File: src/rtl/alu_seq_pkg.sv
// Shared types and constants for the nibble-serial ALU sequencer.
package alu_seq_pkg;

  // Width of one ALU slice, in bits.
  localparam int NIB_W = 4;

  // States of the sequencer.
  typedef enum logic [1:0] {
    ST_IDLE = 2'd0,
    ST_RUN  = 2'd1,
    ST_DONE = 2'd2
  } state_e;

  // Named select codes for the functions used most often.
  localparam logic [3:0] S_ADD   = 4'b1001;
  localparam logic       M_ADD   = 1'b0;
  localparam logic [3:0] S_SUB   = 4'b0110;
  localparam logic       M_SUB   = 1'b0;
  localparam logic [3:0] S_NOT_A = 4'b0000;
  localparam logic       M_NOT_A = 1'b1;

endpackage

File: src/rtl/alu_serial_seq_alu.sv
// 4-bit ALU slice, 181-style function set with active-high data.
// Cn / Cn4 are active-low carries; G / P are active-low lookahead terms.
module ALU (
  output logic [3:0] F,
  output logic       AeB,
  output logic       G,
  output logic       Cn4,
  output logic       P,
  input  logic [3:0] S,
  input  logic [3:0] A,
  input  logic [3:0] B,
  input  logic       M,
  input  logic       Cn
);

  logic [3:0] w_t1;
  logic [3:0] w_t2;
  logic [4:0] w_sum;
  logic [4:0] w_gen;

  // Arithmetic result is t1 + t2 + carry; logic mode forces every internal
  // carry high, which yields the inverted xor of the two terms.  The carry
  // chain is evaluated regardless of mode so Cn4 is always reported.
  always_comb begin
    w_t1  = A | (B & {4{S[0]}}) | (~B & {4{S[1]}});
    w_t2  = (A & ~B & {4{S[2]}}) | (A & B & {4{S[3]}});
    w_sum = {1'b0, w_t1} + {1'b0, w_t2} + {4'b0000, ~Cn};
    w_gen = {1'b0, w_t1} + {1'b0, w_t2};
    F     = M ? ~(w_t1 ^ w_t2) : w_sum[3:0];
    AeB   = &F;
    Cn4   = ~w_sum[4];
    G     = ~w_gen[4];
    P     = ~(&w_t1);
  end

endmodule

File: src/rtl/alu_serial_seq.sv
// Nibble-serial ALU: operands are registered on start, then one 4-bit slice
// processes one nibble per cycle with a registered ripple carry.
module alu_serial_seq
  import alu_seq_pkg::*;
#(
  parameter int NIB = 4
) (
  input  logic                 clk,
  input  logic                 rst,
  input  logic                 start,
  output logic                 start_ready,
  input  logic [3:0]           op_s,
  input  logic                 op_m,
  input  logic                 op_cn,
  input  logic [NIB_W*NIB-1:0] op_a,
  input  logic [NIB_W*NIB-1:0] op_b,
  output logic                 res_valid,
  input  logic                 res_ready,
  output logic [NIB_W*NIB-1:0] res_f,
  output logic                 res_cn4,
  output logic                 res_aeb,
  output logic                 busy
);

  localparam int W  = NIB_W * NIB;
  localparam int IW = (NIB > 1) ? $clog2(NIB) : 1;
  localparam logic [IW-1:0] LAST = IW'(NIB - 1);

  state_e        r_state;
  logic [IW-1:0] r_idx;
  logic [3:0]    r_s;
  logic          r_m;
  logic          r_cn;
  logic [W-1:0]  r_a;
  logic [W-1:0]  r_b;
  logic [W-1:0]  r_f;
  logic          r_cn4;
  logic          r_aeb;

  logic [3:0]    w_a_nib;
  logic [3:0]    w_b_nib;
  logic          w_cin;
  logic [3:0]    w_f;
  logic          w_aeb;
  logic          w_cn4;
  logic          w_g;
  logic          w_p;
  logic          w_accept;
  logic          w_unused_gp;

  // Current nibble of the held operands and the carry feeding the slice.
  always_comb begin
    w_a_nib = r_a[{r_idx, 2'b00} +: NIB_W];
    w_b_nib = r_b[{r_idx, 2'b00} +: NIB_W];
    w_cin   = (r_idx == '0) ? r_cn : r_cn4;
  end

  ALU u_alu (
    .F   (w_f),
    .AeB (w_aeb),
    .G   (w_g),
    .Cn4 (w_cn4),
    .P   (w_p),
    .S   (r_s),
    .A   (w_a_nib),
    .B   (w_b_nib),
    .M   (r_m),
    .Cn  (w_cin)
  );

  // Lookahead outputs are not needed for a ripple sequence.
  assign w_unused_gp = w_g ^ w_p;

  assign start_ready = (r_state == ST_IDLE) || ((r_state == ST_DONE) && res_ready);
  assign w_accept    = start && start_ready;
  assign res_valid   = (r_state == ST_DONE);
  assign busy        = (r_state == ST_RUN);
  assign res_f       = r_f;
  assign res_cn4     = r_cn4;
  assign res_aeb     = r_aeb;

  // Sequencer: accept, step one nibble per cycle, hold result until taken.
  always_ff @(posedge clk) begin
    if (rst) begin
      r_state <= ST_IDLE;
      r_idx   <= '0;
      r_s     <= '0;
      r_m     <= 1'b0;
      r_cn    <= 1'b1;
      r_a     <= '0;
      r_b     <= '0;
      r_f     <= '0;
      r_cn4   <= 1'b1;
      r_aeb   <= 1'b0;
    end else begin
      case (r_state)
        ST_RUN: begin
          r_f[{r_idx, 2'b00} +: NIB_W] <= w_f;
          r_cn4 <= w_cn4;
          r_aeb <= r_aeb & w_aeb;
          if (r_idx == LAST) begin
            r_idx   <= '0;
            r_state <= ST_DONE;
          end else begin
            r_idx <= r_idx + 1'b1;
          end
        end
        ST_DONE: begin
          if (res_ready && !start) r_state <= ST_IDLE;
        end
        default: ;
      endcase
      // A new operation from IDLE or straight out of DONE (no bubble).
      if (w_accept) begin
        r_s     <= op_s;
        r_m     <= op_m;
        r_cn    <= op_cn;
        r_a     <= op_a;
        r_b     <= op_b;
        r_idx   <= '0;
        r_aeb   <= 1'b1;
        r_state <= ST_RUN;
      end
    end
  end

endmodule

File: config.mk
export PLATFORM = ihp-sg13g2
export DESIGN_NAME = alu_serial_seq
export DESIGN_NICKNAME = d
export VERILOG_FILES = /design/src/rtl/alu_seq_pkg.sv /design/src/rtl/alu_serial_seq_alu.sv /design/src/rtl/alu_serial_seq.sv
export SDC_FILE = /design/constraint.sdc
export NUM_CORES = 1
export LEC_CHECK = 0
export BUFFER_PORTS_ARGS = -buffer_cell sg13g2_buf_2
export CORE_MARGIN = 22
export CORE_UTILIZATION = 23
export CTS_BUF_LIST = sg13g2_buf_4 sg13g2_buf_8
export DETAILED_ROUTE_END_ITERATION = 16
export PLACE_DENSITY = 0.37
export SLEW_MARGIN = 40
export SYNTH_ARGS = -nofsm -noshare
export SYNTH_HDL_FRONTEND = slang
export SYNTH_SLANG_ARGS = --single-unit
File: constraint.sdc
create_clock -name clk -period 3.1 [get_ports clk]
set_input_delay 0.31 -clock clk [delete_from_list [all_inputs] [get_ports clk]]
set_output_delay 0.31 -clock clk [all_outputs]
set_load 0.01 [all_outputs]
==> impl_metrics.csv, run 1 <==
group,metric,value,unit
placement,dp_slack,1.20,ns
run_status,violations,"max-fanout violations",
route,drc,0,
run_status,status,"complete, but fails checks",
synthesis,syn_area,5560,µm²
layout,seq_area,2940,µm²
power,max-vdd-ir-drop,3630,µV
sta,tightestPinTransition,0.477,ns
route,routed-via-count,2502,
cts,cts_hold_buffers,0,
placement,post-dp-hpwl,9960,µm
cts,tritoncts,"built",
grt,track_usage,4.50,%
sta,hold_viol,0,
cts,clkTransAtPathRegs,0.03,ns
setup_path,slowest_stage,"dfrbpq_1",
setup_path,crit_path_cell_trace,"mux4_1 -> mux2_2 -> o21ai_1 -> a221oi_1 -> o21ai_1 -> nand4_1 -> a21oi_1",
setup_path,cpMostUsedCell,"o21ai_1",
cts,cts_root_buf,"buf_8",
cts,postCtsResizedCells,0,
hold_path,whs_path_depth,3,
grt,grt_max_degree,17,
layout,final_cell_mix,"nand2_1, buf_2, dfrbpq_1, tiehi, a21oi_1",
layout,multiInputGateArea,2360,µm²
die,pin_count,63,
setup_path,cp-start-kind,"register",
die,rows,40,
cts,cts_setup_buffers,0,
hold_path,min_to,"r_a[10]",
grt,grt_pass1_vias,2817,
die,core_area,23400,µm²
route,via_per_inst,5.38,
layout,area_growth,24.3,%
route,antenna_left,0,
sta,finClkSkew,0.00889,ns
layout,fillerInstances,1617,
layout,drive_above_1_share,18.1,%
setup_path,rrSetupSlack,1.22,ns
synthesis,synth_cells,322,
power,p_leak,1.05,µW
setup_path,cp.required,3.20,ns
setup_path,r2r_cells,7,
sta,fin_crit_sh,60.8,%
grt,grt_first_pass_wirelength,19200,µm
power,power,1920,µW
run,cap_violations,0,
setup_path,r2r-start,"r_idx[0]",
layout,post-route-cell-area,6920,µm²
placement,gp_congestion,0.514,
setup_path,crit_fanout,7,
power,p_per_area,277,nW/µm²
placement,io_buffers,62,
synthesis,synth_seq_area_share,52.8,%
setup_path,crit_type,"reg2reg",
die,start_util,23.7,%
route,firstDrtPassIters,4,
placement,place_area,6490,µm²
grt,grt.overflow.total,0,
die,tap_cells,0,
sta,maxSlewHeadroom,81.0,%
hold_path,worstHoldPathType,"in2reg",
sta,setup_ws,1.22,ns
synthesis,ys_warn_count,1,
cts,cts_buffers,17,
setup_path,critPathCaptureType,"register",
sta,holdWs,0.253,ns
grt,grt_antenna_before_repair,0,
die,die_area,39800,µm²
sta,finalSetupViolCount,0,
sta,fmax,0.531,GHz
layout,antenna_cells,0,
route,wl,12500,µm
cts,cts.sinks,60,
die,fp.dieW,200,µm
synthesis,synth.avg_cell_area,17.3,µm²
sta,drv_fanout,1,
route,first_iter_violations,70,
sta,min_period,1.88,ns
cts,clock_latency,0.23,ns
cts,h-tree-depth,4,
setup_path,slowest_delay,0.37,ns
hold_path,worstHoldStart,"op_a[10]",
layout,layout.nets,505,
synthesis,ys_seq_elements,60,
route,post_drt_wl_per_cell,27.0,µm
sta,slew_viol_final,0,
setup_path,critical_path_arrival,1.99,ns
synthesis,synth_cell_types,27,
layout,layout_commonest_cell,"nand2_1",
sta,rsz0062_at_grt,"no",
cts,cts_max_path_buffers,2,
sta,setup_tns,0,ns
setup_path,r2r-end,"res_f[11]",
die,die_h,200,µm
through the flow:
stage	std cells	utilization, %
6_report	465	29.5
2_1_floorplan	381	-
3_3_place_gp	444	27.7
4_1_cts	465	29.5
3_5_place_dp	444	27.7
5_1_grt	465	29.5
report_power, final:
part	internal, µW	switching, µW
clock network	401	231
registers	1090	19.9
logic	75.6	94.1
total	1570	345
area by class of cell:
type | count | area share (%)
sequential | 60 | 42.5
multi-input combinational | 233 | 34.2
timing repair buffer | 82 | 10.2
tie | 60 | 6.30
clock buffer | 17 | 5.80
inverter | 9 | 0.708
clock inverter | 4 | 0.315
cell families after synthesis:
| logic type | after synthesis | synth area share [%] |
|---|---|---|
| buffers and inverters | 28 | 4.60 |
| other | 1 | 0.130 |
| AO/OA/AOI/OAI | 68 | 11.4 |
| flip-flops | 60 | 52.8 |
| XOR/XNOR | 5 | 1.30 |
| AND/OR/NAND/NOR | 137 | 19.2 |
| multiplexers | 23 | 10.5 |
worst max-delay path, delay by kind of cell (launching register included):
family	cells	cell delay (ns)
and+or+nand+nor	1	0.18
AOI/OAI and AO/OA	4	0.69
DFF	1	0.37
muxes	2	0.53
cell usage after synthesis:
cell | number | area share (%)
o21ai_1 | 8 | 1.3
dfrbpq_1 | 60 | 53
or3_1 | 1 | 0.23
a21o_1 | 1 | 0.23
nor3_1 | 3 | 0.49
tiehi | 1 | 0.13
buf_4 | 2 | 0.52
nand3_1 | 6 | 0.98
xnor2_1 | 2 | 0.52
nand2b_1 | 6 | 0.98
nor2b_1 | 10 | 1.6
buf_1 | 15 | 2.0
mux2_2 | 5 | 1.8
inv_1 | 9 | 0.88
mux2_1 | 10 | 3.3
a22oi_1 | 2 | 0.39
buf_8 | 1 | 0.42
a221oi_1 | 2 | 0.52
buf_16 | 1 | 0.82
mux4_1 | 8 | 5.5
xor2_1 | 3 | 0.78
nor2_1 | 13 | 1.7
a21oi_1 | 55 | 9.0
and4_1 | 1 | 0.26
nand2_1 | 89 | 12
nand4_1 | 1 | 0.20
and2_1 | 7 | 1.1
routing by layer:
layer | routed length, µm | part of all wire (%) | track usage (%)
Metal5 | 0 | 0 | 0
Metal4 | 54 | 0.43 | 0
Metal2 | 6360 | 51 | 10.3
Metal3 | 6130 | 49 | 7.93
sequential cells by signal, indices dropped and copies added, names as in the netlist:
signal and cells:
r_a 16, r_b 16, res_f 16, r_s 4, r_idx 2, r_state 2, r_cn 1, r_m 1
res_aeb 1, res_cn4 1
worst max-delay path by stage:
stage / from / endpoint / slack (ns)
6_report: r_idx[0] / res_f[11] / 1.22
5_1_grt: r_idx[0] / res_f[15] / 1.05
4_1_cts: r_idx[0] / res_f[11] / 1.19
3_5_place_dp: r_idx[0] / res_f[11] / 1.20
3_3_place_gp: r_idx[0] / res_f[11] / 1.22
2_1_floorplan: r_idx[0] / res_aeb / 1.62
Note: power is estimated with default switching activity, not from simulation.
==> run 2, diff against run 1 <==
--- a/config.mk
+++ b/config.mk
@@ -10,7 +10,7 @@
 export CORE_UTILIZATION = 23
 export CTS_BUF_LIST = sg13g2_buf_4 sg13g2_buf_8
 export DETAILED_ROUTE_END_ITERATION = 16
-export PLACE_DENSITY = 0.37
+export PLACE_DENSITY = 0.38
 export SLEW_MARGIN = 40
 export SYNTH_ARGS = -nofsm -noshare
 export SYNTH_HDL_FRONTEND = slang
==> constraint.sdc (replaced) <==
create_clock -name clk -period 1.7 [get_ports clk]
set_input_delay 0.17 -clock clk [delete_from_list [all_inputs] [get_ports clk]]
set_output_delay 0.17 -clock clk [all_outputs]
set_load 0.01 [all_outputs]
==> impl_metrics.csv, run 2 (synthesized netlist as in run 1, its figures left out) <==
group,metric,value,unit
die,start_util,23.7,%
layout,layout.nets,524,
sta,min_period,1.58,ns
placement,gp_congestion,0.502,
sta,rsz0062_at_grt,"yes",
route,via_per_inst,5.17,
cts,tritoncts,"built",
power,power,3510,µW
cts,clock_latency,0.23,ns
sta,fin_crit_sh,93.0,%
route,firstDrtPassIters,4,
route,wl_metal2,6560,µm
route,wl_metal4,45,µm
setup_path,critical_path_arrival,1.68,ns
die,tap_cells,0,
run_status,status,"complete, but fails checks",
die,rows,40,
sta,maxSlewHeadroom,87.9,%
placement,placed_cells,452,
route,wl,12500,µm
die,core_area,23400,µm²
sta,setup_tns,0,ns
layout,seq_area,2940,µm²
cts,cts_root_buf,"buf_8",
cts,h-tree-depth,4,
layout,fillerInstances,1609,
layout,post-route-cell-area,7080,µm²
run,cap_violations,0,
layout,antenna_cells,0,
die,die_area,39800,µm²
setup_path,cp-start-kind,"register",
cts,cts_buffers,17,
sta,finalSetupViolCount,0,
die,pin_count,63,
cts,cts_max_path_buffers,2,
layout,area_growth,27.3,%
setup_path,crit_path_cell_trace,"buf_8 -> mux4_1 -> buf_1 -> mux2_1 -> a22oi_1 -> a221oi_1 -> xnor2_1 -> buf_2 -> nand3_1 -> o21ai_1",
layout,final_cell_mix,"nand2_1, buf_2, tiehi",
sta,finClkSkew,0.00364,ns
grt,track_usage,4.43,%
placement,post-dp-hpwl,10000,µm
route,routed-via-count,2501,
setup_path,crit_fanout,6,
power,p_per_area,495,nW/µm²
setup_path,cp.required,1.79,ns
cts,cts.sinks,60,
layout,drive_above_1_share,19.0,%
route,first_iter_violations,97,
sta,slew_viol_final,0,
hold_path,worstHoldPathType,"in2reg",
route,antenna_left,0,
grt,grt_first_pass_wirelength,19000,µm
sta,hold_viol,0,
cts,cts_hold_buffers,0,
run_status,violations,"max-fanout violations",
setup_path,slowest_delay,0.24,ns
setup_path,slowest_stage,"mux4_1",
sta,fmax,0.632,GHz
sta,drv_fanout,1,
route,drc,0,
route,post_drt_wl_per_cell,25.9,µm
sta,tightestPinTransition,0.303,ns
placement,io_buffers,62,
power,max-vdd-ir-drop,9270,µV
die,fp.dieW,200,µm
grt,grt_max_degree,17,
die,die_h,200,µm
layout,finalNonFillerCells,484,
setup_path,crit_type,"reg2reg",
layout,multiInputGateArea,2360,µm²
layout,layout_commonest_cell,"nand2_1",
placement,place_area,6580,µm²
cts,clkTransAtPathRegs,0.03,ns
route,dr_wl_metal3,5940,µm
grt,grt_antenna_before_repair,0,
grt,grt.overflow.total,0,
setup_path,critPathCaptureType,"register",
power,p_leak,1.04,µW
grt,grt_pass1_vias,2786,
[run 2: what timing repair did]
| action | in CTS | in global routing |
|---|---|---|
| endpoints found under the setup margin | 0 | 13 |
| setup buffers | 0 | 11 |
| gates resized for setup | 0 | 2 |
[run 2: metrics by stage]
step                utilization [%]  worst slack, ns  hold slack [ns]
floorplan                         -            0.223            0.276
global placement               28.0           0.0510            0.289
detailed placement             28.0          0.00909            0.290
CTS                            29.9          0.00169           0.0986
global route                   30.2        -0.000810           0.0946
finish                         30.2            0.118            0.114
[run 2: where the power goes]
| group | total, µW | internal (µW) | switching (µW) |
|---|---|---|---|
| registers | 2030 | 2000 | 31.6 |
| clock network | 1140 | 732 | 410 |
| logic | 336 | 154 | 182 |
[run 2: layout make-up]
cell class              instances  share of cell area, %
flip-flops and latches         60                   41.5
clock inverters                 4                  0.307
inverters                       9                  0.692
tie cells                      60                   6.15
clock buffers                  17                   5.66
multi-input cells             233                   33.4
repair buffers                101                   12.3
[run 2: critical path, delay by kind of cell (launching register included)]
kind	cells	cell delay, ns
and+or+nand+nor	1	0.07
buffers and inverters	3	0.28
muxes	2	0.40
xor gates and xnor gates	1	0.14
DFF	1	0.21
AOI/OAI and AO/OA	3	0.35
[run 2: path summary, 6_finish.rpt]
kind,startpoint,end,slack [ns],cells after the start
hold / removal,op_a[3],r_a[3],0.11,3
setup / recovery,r_idx[0],res_aeb,0.12,10
setup reg to reg,r_idx[0],res_aeb,0.12,10
hold reg to reg,r_a[14],r_a[14],0.29,2
[run 2: metal layers]
layer	vias up	part of all wire, %	GRT usage (%)
Metal2	1075	52	10.4
Metal5	-	0	0
Metal1	1413	-	-
Metal4	0	0.36	0
Metal3	13	47	7.64
